## src/rtl/fir_delay_pkg.sv

```systemverilog
// fir_delay_pkg: default geometry of the FIR tap line.
// Shared by the tap line top and its group slices.
package fir_delay_pkg;

  localparam int FIR_IN_W   = 3;
  localparam int FIR_TAPS   = 40;
  localparam int FIR_GROUPS = 4;

  // A one-tap line still needs a 1-bit counter port.
  function automatic int cntWidth(input int depth);
    return (depth > 1) ? $clog2(depth) : 1;
  endfunction

endpackage

```

## src/rtl/delay_group.sv

```systemverilog
// delay_group: one equal-length slice of the FIR tap line.
// HEAD_IN makes the first tap the carry-in itself (group 0).
module delay_group #(
  parameter int WIDTH     = 3,
  parameter int GROUP_LEN = 10,
  parameter bit HEAD_IN   = 1'b0
) (
  input  logic                       clk,
  input  logic                       rst,
  input  logic                       flush,
  input  logic                       shift,
  input  logic [WIDTH-1:0]           carryIn,
  output logic [GROUP_LEN*WIDTH-1:0] tapBus,
  output logic [WIDTH-1:0]           carryOut
);

  localparam int OFS  = HEAD_IN ? 1 : 0;
  localparam int NREG = GROUP_LEN - OFS;

  if (NREG == 0) begin : g_pass
    logic unusedCtl;
    assign unusedCtl = ^{clk, rst, flush, shift};
    assign tapBus = carryIn;
  end else begin : g_chain
    logic [WIDTH-1:0] stage [NREG];

    always_ff @(posedge clk or posedge rst) begin
      if (rst) begin
        for (int i = 0; i < NREG; i++)
          stage[i] <= '0;
      end else if (flush) begin
        for (int i = 0; i < NREG; i++)
          stage[i] <= '0;
      end else if (shift) begin
        stage[0] <= carryIn;
        for (int i = 1; i < NREG; i++)
          stage[i] <= stage[i-1];
      end
    end

    for (genvar j = 0; j < GROUP_LEN; j++) begin : g_tap
      if (j < OFS) begin : g_head
        assign tapBus[j*WIDTH +: WIDTH] = carryIn;
      end else begin : g_reg
        assign tapBus[j*WIDTH +: WIDTH] = stage[j-OFS];
      end
    end
  end

  assign carryOut = tapBus[GROUP_LEN*WIDTH-1 -: WIDTH];

endmodule

```

## src/rtl/fir_delay_line.sv

```systemverilog
// fir_delay_line: parametrised FIR tap line with flush,
// fill tracking and a registered shift-done strobe.
module fir_delay_line
  import fir_delay_pkg::*;
#(
  parameter int  WIDTH      = FIR_IN_W,
  parameter int  DEPTH      = FIR_TAPS,
  parameter int  NUM_GROUPS = FIR_GROUPS,
  localparam int GROUP_LEN  = DEPTH / NUM_GROUPS,
  localparam int CNT_W      = cntWidth(DEPTH)
) (
  input  logic                   iClk12M,
  input  logic                   iRst,
  input  logic                   iEnSample600k,
  input  logic                   iEnDelay,
  input  logic                   iFlush,
  input  logic [WIDTH-1:0]       iFirIn,
  output logic [DEPTH*WIDTH-1:0] oDelayBus,
  output logic [CNT_W-1:0]       oFillCnt,
  output logic                   oFull,
  output logic                   oShiftDone
);

  if (DEPTH % NUM_GROUPS != 0) begin : g_badCfg
    $error("DEPTH must be a multiple of NUM_GROUPS");
  end

  localparam logic [CNT_W-1:0] FILL_MAX = CNT_W'(DEPTH - 1);

  logic [WIDTH-1:0]              rTap0;
  logic                          rLoaded;
  logic [CNT_W-1:0]              rFillCnt;
  logic                          rShiftDone;
  logic [NUM_GROUPS:0][WIDTH-1:0] carry;
  logic [WIDTH-1:0]              unusedTail;

  // Fill only counts shifts once a real sample sits in tap 0.
  always_ff @(posedge iClk12M or posedge iRst) begin
    if (iRst) begin
      rTap0      <= '0;
      rLoaded    <= 1'b0;
      rFillCnt   <= '0;
      rShiftDone <= 1'b0;
    end else if (iFlush) begin
      rTap0      <= '0;
      rLoaded    <= 1'b0;
      rFillCnt   <= '0;
      rShiftDone <= 1'b0;
    end else begin
      if (iEnDelay) begin
        rTap0   <= iFirIn;
        rLoaded <= 1'b1;
      end
      if (iEnSample600k && rLoaded && rFillCnt != FILL_MAX)
        rFillCnt <= rFillCnt + CNT_W'(1);
      rShiftDone <= iEnSample600k;
    end
  end

  assign carry[0] = rTap0;

  for (genvar g = 0; g < NUM_GROUPS; g++) begin : g_group
    delay_group #(
      .WIDTH     (WIDTH),
      .GROUP_LEN (GROUP_LEN),
      .HEAD_IN   (g == 0)
    ) u_group (
      .clk      (iClk12M),
      .rst      (iRst),
      .flush    (iFlush),
      .shift    (iEnSample600k),
      .carryIn  (carry[g]),
      .tapBus   (oDelayBus[g*GROUP_LEN*WIDTH +: GROUP_LEN*WIDTH]),
      .carryOut (carry[g+1])
    );
  end

  assign unusedTail = carry[NUM_GROUPS];
  assign oFillCnt   = rFillCnt;
  assign oFull      = rLoaded & (rFillCnt == FILL_MAX);
  assign oShiftDone = rShiftDone;

endmodule

```

## config.mk

```make
export PLATFORM = asap7
export DESIGN_NAME = fir_delay_line
export DESIGN_NICKNAME = d
export VERILOG_FILES = /design/src/rtl/fir_delay_pkg.sv /design/src/rtl/delay_group.sv /design/src/rtl/fir_delay_line.sv
export SDC_FILE = /design/constraint.sdc
export NUM_CORES = 1
export LEC_CHECK = 0
export BUFFER_PORTS_ARGS = -buffer_cell BUFx2_ASAP7_75t_R
export CORE_ASPECT_RATIO = 1.5
export CORE_MARGIN = 1
export CORE_UTILIZATION = 45
export CORNER = BC
export CTS_BUF_LIST = BUFx16f_ASAP7_75t_R
export DETAILED_ROUTE_END_ITERATION = 12
export HOLD_SLACK_MARGIN = 5.0
export PLACE_DENSITY = 0.72
export SYNTH_ARGS = -nofsm -noshare
export SYNTH_HDL_FRONTEND = slang
export SYNTH_SLANG_ARGS = --single-unit
```

## constraint.sdc

```tcl
# times in ps, capacitances in fF
create_clock -name iClk12M -period 282 [get_ports iClk12M]
set_input_delay 14.1 -clock iClk12M [delete_from_list [all_inputs] [get_ports iClk12M]]
set_output_delay 14.1 -clock iClk12M [all_outputs]
set_load 0.5 [all_outputs]
```

**Yosys cells after proc, flatten, opt, wreduce, memory -nomap -nowiden**

Index checks and enable logic that the tools add are counted.

- Add/subtract/negate cells: 1
- Multiply operators: 0
- Div/mod/pow operators: 0
- Magnitude comparators: 0
- Equality and inequality tests: 2
- Shift-type cells: 0
- Muxes and demuxes: 15
- Bitwise gates (word level): 1
- Reduce and logical (&&, ||, !) cells: 5

Operator list:

| cell | number |
|---|---|
| 30-bit two-way mux | 6 |
| 27-bit two-way mux | 2 |
| 6-bit two-way mux | 2 |
| 6-bit by 1-bit adder with 6-bit output, second input constant | 1 |
| 6-bit equality test, second input constant | 1 |
| 3-bit two-way mux | 2 |
| 6-bit != test, second input constant | 1 |
| 2-bit nonzero test | 3 |
| 1-bit two-way mux | 3 |
| 1-bit logical AND | 2 |
| 1-bit AND | 1 |

- Flip-flop bits (word level): 128
- Latch bits: 0
- RAM bits: 0
- ROM bits: 0
- Input port bits: 8
- Output and inout port bits: 128
- Word-level logic and storage cells: 67
- Memories: 0

**Longest topological paths before layout**

Gate-level depths: netlist of run 1.

- Word-level depth: 4
- Mapped depth: 5
- Depth with buffers taken out: 4

**Hierarchy**

Synthesis of run 1 repeated with hierarchy kept, for this count alone.

- Cell total of the unflattened synthesis: 600
- Area, all modules: 88.923 um^2

By module, submodules not included:

| module | times used | cells an instance | area each (um^2) | seq. area each (um^2) |
|---|---|---|---|---|
| delay_group (g_group[1].u_group ...) | 3 | 139 | 20.762 | 11.372 |
| delay_group (g_group[0].u_group) | 1 | 128 | 18.604 | 10.235 |
| fir_delay_line | 1 | 55 | 8.034 | 4.170 |

**Worst setup path before layout of run 1**

OpenSTA, ideal clock, no wires.

- Kind: register to register
- Start point: reg rFillCnt[0] (netlist: oFillCnt[0])
- End point: reg rFillCnt[5] (netlist: oFillCnt[5])
- Library setup time: 14.5 ps
- Arrival: 140.9 ps
- Slack: 126.5 ps
- Cell stages (with the launch flop): 5
- Period minus slack after synthesis: 155.5 ps
- Cell sequence: DFFASRHQNx1 OR3x1 OR5x1 XNOR2x1 AND2x4

- Word-level cells in the longest chain between the ends: 3

Ends and longest elaborated chain:

| element | line | text |
|---|---|---|
| from (decl) | fir_delay_line.sv:32 | `logic [CNT_W-1:0] rFillCnt;` |
| from (signal assigned) | fir_delay_line.sv:55 | `rFillCnt <= rFillCnt + CNT_W'(1);` |
| 6-bit by 1-bit adder with 6-bit output or 6-bit != test (tied branches) | fir_delay_line.sv:55, fir_delay_line.sv:54 |  |
| 6-bit two-way mux or 1-bit logical AND (tied branches) | fir_delay_line.sv:54 | `if (iEnSample600k && rLoaded && rFillCnt != FILL_MAX)` |
| 6-bit two-way mux or 2-bit nonzero test (tied branches) | - |  |

Parallel ways exist; a longest one is shown, timed or not. The select of a mux whose other input is x is not followed.
A chain may end at the register's enable or synchronous reset.

**Worst setup path in the final report of run 1**

- Start point: reg rFillCnt[0] (netlist: oFillCnt[0])
- End point: out oFull

- Word-level cells in the longest chain between the ends: 2

Ends and longest elaborated chain:

| element | line | text |
|---|---|---|
| 6-bit equality test | fir_delay_line.sv:80 | `assign oFull = rLoaded & (rFillCnt == FILL_MAX);` |
| 1-bit AND | fir_delay_line.sv:80 |  |
| to (decl) | fir_delay_line.sv:20 | `output logic oFull,` |

Every way passes these cells.

==> key figures, run 1 <==
Clock network
  • Clock buffer depth: 2
  • H-tree levels: 4
  • CTS tree: done
  • Clock root buffer: BUFx16f
  • Total CTS buffers: 17
  • CTS resizes: 0
  • Worst skew pair latency: 50 ps
  • Clock slew at reported path FFs: 9 ps
  • Clock sinks: 128

Pwr
  • Clock power frac: roughly 54%
  • Sequential share of power: between 30% and 40%
  • Total power: 1.668 mW
  • Pint: roughly 1.2 mW
  • Net Sw Frac: between 20 and 30%
  • Worst vdd ir: approximately 8500 uV
  • Psw: 0.4846 mW
  • P per Cell Area: between 15,000 and 20,000 nW/um2
  • Leak: 50.47 nW
  • Power share of the combinational group: 13.9%

Logic synthesis
  • Count of different cell masters after synthesis: 23
  • Seq/Total Area, Yosys: a little under three fifths
  • Post-synthesis adder-cell area fraction: 0%
  • Largest area contributor in the netlist: DFFASRHQNx1
  • Mapped cell area: 84.59 um2
  • Synth warnings: 1
  • Mapped Cells: 565
  • Largest family of logic cells by synthesized area: compound AO/OA/AOI/OAI gates
  • Synth top area cells: DFFASRHQNx1, OA211x2, NAND2x1
  • Simple logic cell fraction of the synthesized area: 14.27%
  • Yosys top cell area share: 57.36%
  • Xor/xnor share of the synthesized area: 0.2068%
  • Avg Inst Size Synth: 0.1497 um2
  • Compound-cell area share of the yosys netlist: ~18%
  • Seq cells post-synth: 128

Worst setup path
  • Worst Reg-to-Reg Cells: 5
  • Crit path capture type: output port
  • Critical path, cell by cell: OR3x1 -> OR4x1 -> NOR2x1 -> BUFx2
  • Crit-path slowest cell: DFFASRHQNx1
  • CP top delay family: simple AND/OR/NAND/NOR gates
  • Max FO, Critical Path: 5
  • Flop2flop setup slack: 105 ps
  • Startpoint types: flop
  • CP peak stage delay: 53 ps
  • Crit path DAT: 193 ps
  • R2R Path End: oFillCnt[0]
  • CP bufs+invs: 1
  • Critical path class: flop to output port
  • Worst endpoint required time: about 270 ps
  • FF-to-FF Start: oFillCnt[0]

STA
  • Rel. slew slack: 51.25%
  • Slew Viols, Final: 0
  • Worst-Margin Slew: 156.0 ps
  • FMAX: 4823 MHz
  • Setup TNS: 0 ps
  • Setup violators final: 0
  • Fin. Hold Viols: 0
  • Tmin final: 207.3 ps
  • Tcrit/Tclk final: 73.52%
  • Clock skew: about 8.5 ps
  • Unrepaired setup endpoints after global routing: no

Routing
  • M3 WL: 905 um
  • DRT Pass-1 Iters: 3
  • M2 wire length: 655 um
  • Post-DRT Antenna Nets: 0
  • Detailed Route WL: 1777 um
  • 1st-iter DRT viols: 169
  • DR vias: roughly 6,000
  • Max layer used: M5
  • Wire per inst: 1.843 um
  • DR WL M4: roughly 160 um
  • Residual DRC count: 0
  • Vias per cell: 6.240

Finish
  • FILL cells: around 950
  • Commonest cells after routing, fill and taps aside: BUFx2, INVx1, DFFASRHQNx1, TIEHIx1
  • Storage element area: 48.52 um2
  • Final #Nets: 838
  • Layout cell share with drive strength beyond 1: 37.89%
  • Area of the multi-input gates: 27.12 um2
  • ANT cells: 0
  • Area Overhead vs Synth: 28.99%
  • Commonest non-fill, non-tap cell in the layout: BUFx2

Floorplanning
  • Ports: 136
  • Die extent in x: 13.19 um
  • Row cnt: 61
  • Initial Utilization: 46.17%
  • Core region area: 183.2 um2
  • Die Ht: 18.79 um
  • Die Area: 247.9 um2

Global route
  • Total track usage: around 9%
  • Pin count of the biggest net entering global routing: 75
  • Vias in the first global route: approximately 5,600
  • First-pass GRT wire length: 2865 um
  • Global route overflow: 0

Place
  • Count of input and output buffers: 135
  • Post-DP HPWL: 1223 um
  • GP Congestion: 0.5398

Worst hold path
  • Hold Startpoint: iFirIn[2]
  • WHS Endpoint: rTap0[2]
  • Hold crit path type: primary input to flop
  • WHS Path Cells: 4

Flow run
  • Maxcap violations: 0

Status
  • Status: complete, no violations
## kinds of logic (layout without fill, tap and decap cells)
family / count (synthesis) / count (layout)
compound gates: 127 / 127
other cells: 1 / 128
xor+xnor: 1 / 1
flops: 128 / 128
buf+inv: 172 / 322
simple gates: 136 / 136
## final cells by class
class | instances | area share, %
Clock inverter | 14 | 0.8552
Clock buffer | 17 | 4.997
Tap cell | 122 | 3.260
Timing Repair Buffer | 159 | 11.10
Inverter | 132 | 5.331
Tie cell | 128 | 5.131
Sequential cell | 128 | 44.47
Multi-Input combinational cell | 264 | 24.85
## per-layer routing
metal | track usage (%) | vias to the layer above
M7 | 0 | -
M6 | 0 | 0
M5 | 2.700 | 0
M4 | 3.508 | 83
M3 | 18.09 | 353
M2 | 20.02 | 3379
M1 | - | 2200
## state kept, by name, summed over array words and instances (netlist names)
name,count
rLoaded,1
rTap0,3
g_group.u_group.tapBus,105
oFillCnt,6
oShiftDone,1
g_group.u_group.carryOut,12
## worst max path at each step
| stage | cells past startpoint | slack [ps] | end | from |
|---|---|---|---|---|
| after floorplan | 1 | 30 | g_group[0].u_group.carryOut[0] | iRst |
| after global routing | 4 | 70 | oFull | oFillCnt[0] |
| final | 4 | 75 | oFull | oFillCnt[0] |
| after detailed placement | 4 | 118 | g_group[1].u_group.tapBus[23] | iFlush |
| after global placement | 4 | 121 | g_group[0].u_group.tapBus[4] | iEnSample600k |
| after CTS | 4 | 74 | oFull | oFillCnt[0] |
## power by group through the flow
stage,combinational (mW),clock (mW),sequential (mW)
2_1_floorplan,0.163,0,0.542
3_3_place_gp,0.224,0,0.544
3_5_place_dp,0.225,0,0.545
4_1_cts,0.232,0.906,0.538
5_1_grt,0.246,0.929,0.539
6_report,0.232,0.899,0.537
## synthesized netlist by cell type
cell,instances
BUFx2,26
NAND2x1,121
DFFASRHQNx1,128
INVx2,1
AND2x4,1
BUFx3,14
OA211x2,121
NOR2x1,1
TIEHIx1,1
AO21x1,1
XNOR2x1,1
AO21x2,1
AOI211x1,2
AND4x2,2
INVx1,131
OR2x2,1
OR5x1,1
OR4x1,2
OAI21x1,1
OA21x2,1
AND2x2,2
AND3x1,3
OR3x1,2
## per-stage QoR
stage | cell area (um2) | utilization (%) | hold WS, ps | cells | setup WS (ps)
floorplan | 90.15 | - | 8.678 | 692 | 29.83
global placement | 101.6 | 55.48 | 27.03 | 918 | 120.6
detailed placement | 101.6 | 55.48 | 27.94 | 918 | 118.2
CTS | 109.1 | 59.56 | 7.981 | 964 | 74.44
global route | 109.1 | 59.56 | 7.369 | 964 | 69.69
finish | 109.1 | 59.56 | 7.256 | 964 | 74.66
## worst register-to-register path, stage delays in order (launching register included)
cell and delay (ps):
DFFASRHQNx1 53, OR3x1 31, OR4x1 34, AND4x2 21
AOI211x1 11, BUFx2 15
## what timing repair did
item | in CTS | in global routing
setup endpoints to repair | 0 | 0
endpoints found under the hold margin | 51 | 0
hold buffers | 15 | 0
setup buffers | 0 | 0
Power figures use the tool's default switching activity.
==> run 2, diff against run 1 <==
==> constraint.sdc (replaced) <==
# times in ps, capacitances in fF
create_clock -name iClk12M -period 200 [get_ports iClk12M]
set_input_delay 10 -clock iClk12M [delete_from_list [all_inputs] [get_ports iClk12M]]
set_output_delay 10 -clock iClk12M [all_outputs]
set_load 0.5 [all_outputs]
==> run 2 against run 1 <==
  * Global-route usage decreased by 0.070 points
  * Combinational power grew 43%
  * Design area increased by 1.1%
  * Sequential power rose by 41%
  * Non-clock buffer count is 12 higher
  * Utilization up 0.68 points
==> key figures, run 2 (synthesized netlist as in run 1, its figures left out) <==
Place
  • Count of input and output buffers: 135 (unchanged)
  • GP Congestion: 0.5404 (+0.11%)
  • Post-DP HPWL: 1261 um (+3.1%)
  • Place WS: 38.33 ps (-79.87 ps)

Routing
  • DR vias: 6,092 (+1.3%)
  • M2 wire length: 627 um (-4.3%)
  • Residual DRC count: 0 (unchanged)
  • Vias per cell: 6.235 (about the same)
  • M3 WL: 945 um (+4.4%)
  • DR WL M4: 155 um (-0.64%)
  • Wire per inst: 1.829 um (-0.78%)
  • 1st-iter DRT viols: 97 (-43%)
  • Post-DRT Antenna Nets: 0 (unchanged)
  • DRT Pass-1 Iters: 3 (unchanged)
  • Detailed Route WL: 1787 um (+0.56%)

Worst setup path
  • Worst endpoint required time: 190 ps (-78 ps)
  • Startpoint types: flop
  • Crit path capture type: output port
  • Crit path DAT: 182 ps (-12 ps)
  • Max FO, Critical Path: 4 (-1)
  • Critical path class: flop to output port

Global route
  • Global route overflow: 0 (unchanged)
  • Total track usage: 8.911% (-0.070 points)
  • First-pass GRT wire length: 2878 um (+0.45%)
  • Vias in the first global route: 5,783 (+2.7%)
  • Pin count of the biggest net entering global routing: 58 (-23%)

Floorplanning
  • Ports: 136 (unchanged)
  • Die Ht: 18.79 um (unchanged)
  • Die Area: 247.9 um2 (unchanged)
  • Core region area: 183.2 um2 (unchanged)
  • Initial Utilization: 46.17% (unchanged)
  • Row cnt: 61 (unchanged)
  • Die extent in x: 13.19 um (unchanged)

Pwr
  • Leak: 51.60 nW (+2.3%)
  • Power share of the combinational group: 13.9% (about the same)
  • Clock power frac: 54.4% (+0.5 points)
  • Sequential share of power: 31.7% (-0.5 points)
  • Psw: 0.7067 mW (+46%)
  • Net Sw Frac: 29.63% (+0.58 points)
  • Worst vdd ir: 12,290 uV (+44%)
  • P per Cell Area: 21,610 nW/um2 (+41%)
  • Pint: 1.678 mW (+42%)

STA
  • Fin. Hold Viols: 0 (unchanged)
  • Setup TNS: 0 ps (unchanged)
  • Final worst slack: 8.347 ps (-66.31 ps)
  • Tmin final: roughly 190 ps
  • Clock skew: 3.877 ps (-4.632 ps)
  • Rel. slew slack: 69.84% (+19 points)
  • Slew Viols, Final: 0 (unchanged)
  • Worst-Margin Slew: 96.51 ps (-59.49 ps)
  • Tcrit/Tclk final: between 90% and 100%
  • Setup violators final: 0 (unchanged)
  • Unrepaired setup endpoints after global routing: no
  • FMAX: 5218 MHz

Clock network
  • Clock buffer depth: 2 (unchanged)
  • H-tree levels: 4 (unchanged)
  • Worst skew pair latency: 46 ps (-4 ps)
  • CTS tree: done
  • Clock slew at reported path FFs: 10 ps (about the same)
  • Total CTS buffers: 17 (unchanged)
  • Clock root buffer: BUFx16f
  • Clock sinks: 128 (unchanged)

Worst hold path
  • Hold crit path type: primary input to flop

Finish
  • Area Overhead vs Synth: 30.46%
  • Final #Nets: 850 (+1.4%)
  • Layout cell share with drive strength beyond 1: 39.06% (+1.2 points)
  • Largest register FFs: 105 (unchanged)
  • ANT cells: 0 (unchanged)
  • Commonest non-fill, non-tap cell in the layout: BUFx2
  • Commonest cells after routing, fill and taps aside: BUFx2, INVx1, DFFASRHQNx1, TIEHIx1
  • FILL cells: 941 (-0.74%)

Flow run
  • Maxcap violations: 0 (unchanged)

Status
  • Status: complete, no violations
## run 2: cell count changes in the layout (fill, tap and decap cells not counted)
cell | previous run | this run
INVx5 | 2 | 3
INVx2 | 8 | 5
BUFx3 | 3 | 12
INVx1 | 132 | 130
INVx3 | 3 | 6
BUFx2 | 149 | 152
INVx4 | 1 | 3
## run 2: critical path, cell delays in order, from the launching register on
cell	delay, ps
DFFASRHQNx1	49
OR3x1	29
OR4x1	32
NOR2x1	9
BUFx2	14
## run 2: metal layers
metal,track usage [%],part of all wire (%),vias to the layer above
M6,0,0,0
M7,0,0,-
M3,19.10,53,426
M1,-,-,2224
M2,19.61,35,3359
M5,2.284,3.3,0
M4,2.651,8.7,83
## run 2: path summary, 6_finish.rpt
| check | from | to | slack [ps] | cells after the start |
|---|---|---|---|---|
| max | oFillCnt[0] | oFull | 8 | 4 |
| min | iFlush | oFillCnt[2] | 9 | 5 |
| max reg2reg | oFillCnt[1] | oFillCnt[0] | 28 | 5 |
| min reg2reg | oFillCnt[2] | oFillCnt[2] | 49 | 1 |
| max in group asynchronous | iRst | g_group[1].u_group.tapBus[3] | 106 | 6 |
| min in group asynchronous | iRst | g_group[0].u_group.tapBus[23] | 17 | 5 |
## run 2: layout make-up
type / instances / area [um2] / share of cell area (%)
Clock inverter: 15 / 1.166 / 1.057
Clock buffer: 17 / 5.453 / 4.941
Sequential cell: 128 / 48.52 / 43.97
Inverter: 132 / 5.817 / 5.272
Timing Repair Buffer: 171 / 13.12 / 11.89
Multi-Input combinational cell: 264 / 27.12 / 24.57
Tap cell: 122 / 3.558 / 3.224
Tie cell: 128 / 5.599 / 5.073
## run 2: repair_timing
item                                   4_1_cts  5_1_grt
hold buffers                                17        1
setup buffers                                0        3
endpoints found under the hold margin       49        1
resized for setup                            0        0
setup endpoints to repair                    0        1
## run 2: power groups by stage
stage          registers [mW]  clock network (mW)  logic [mW]
2_1_floorplan           0.763                   0       0.230
3_3_place_gp            0.766                   0       0.318
4_1_cts                 0.757                1.31       0.330
5_1_grt                 0.759                1.34       0.352
6_report                0.757                1.30       0.332
3_5_place_dp            0.768                   0       0.320
## run 2: stage by stage
| step | total power [mW] | utilization [%] | area, um2 | hold WS [ps] | cells |
|---|---|---|---|---|---|
| CTS | 2.394 | 60.05 | 110.0 | 5.107 | 973 |
| finish | 2.385 | 60.23 | 110.4 | 9.389 | 977 |
| detailed placement | 1.088 | 55.76 | 102.2 | 23.68 | 924 |
| global placement | 1.084 | 55.76 | 102.2 | 22.82 | 924 |
| floorplan | 0.9923 | - | 90.16 | 4.578 | 692 |
| global route | 2.453 | 60.23 | 110.4 | 7.302 | 977 |
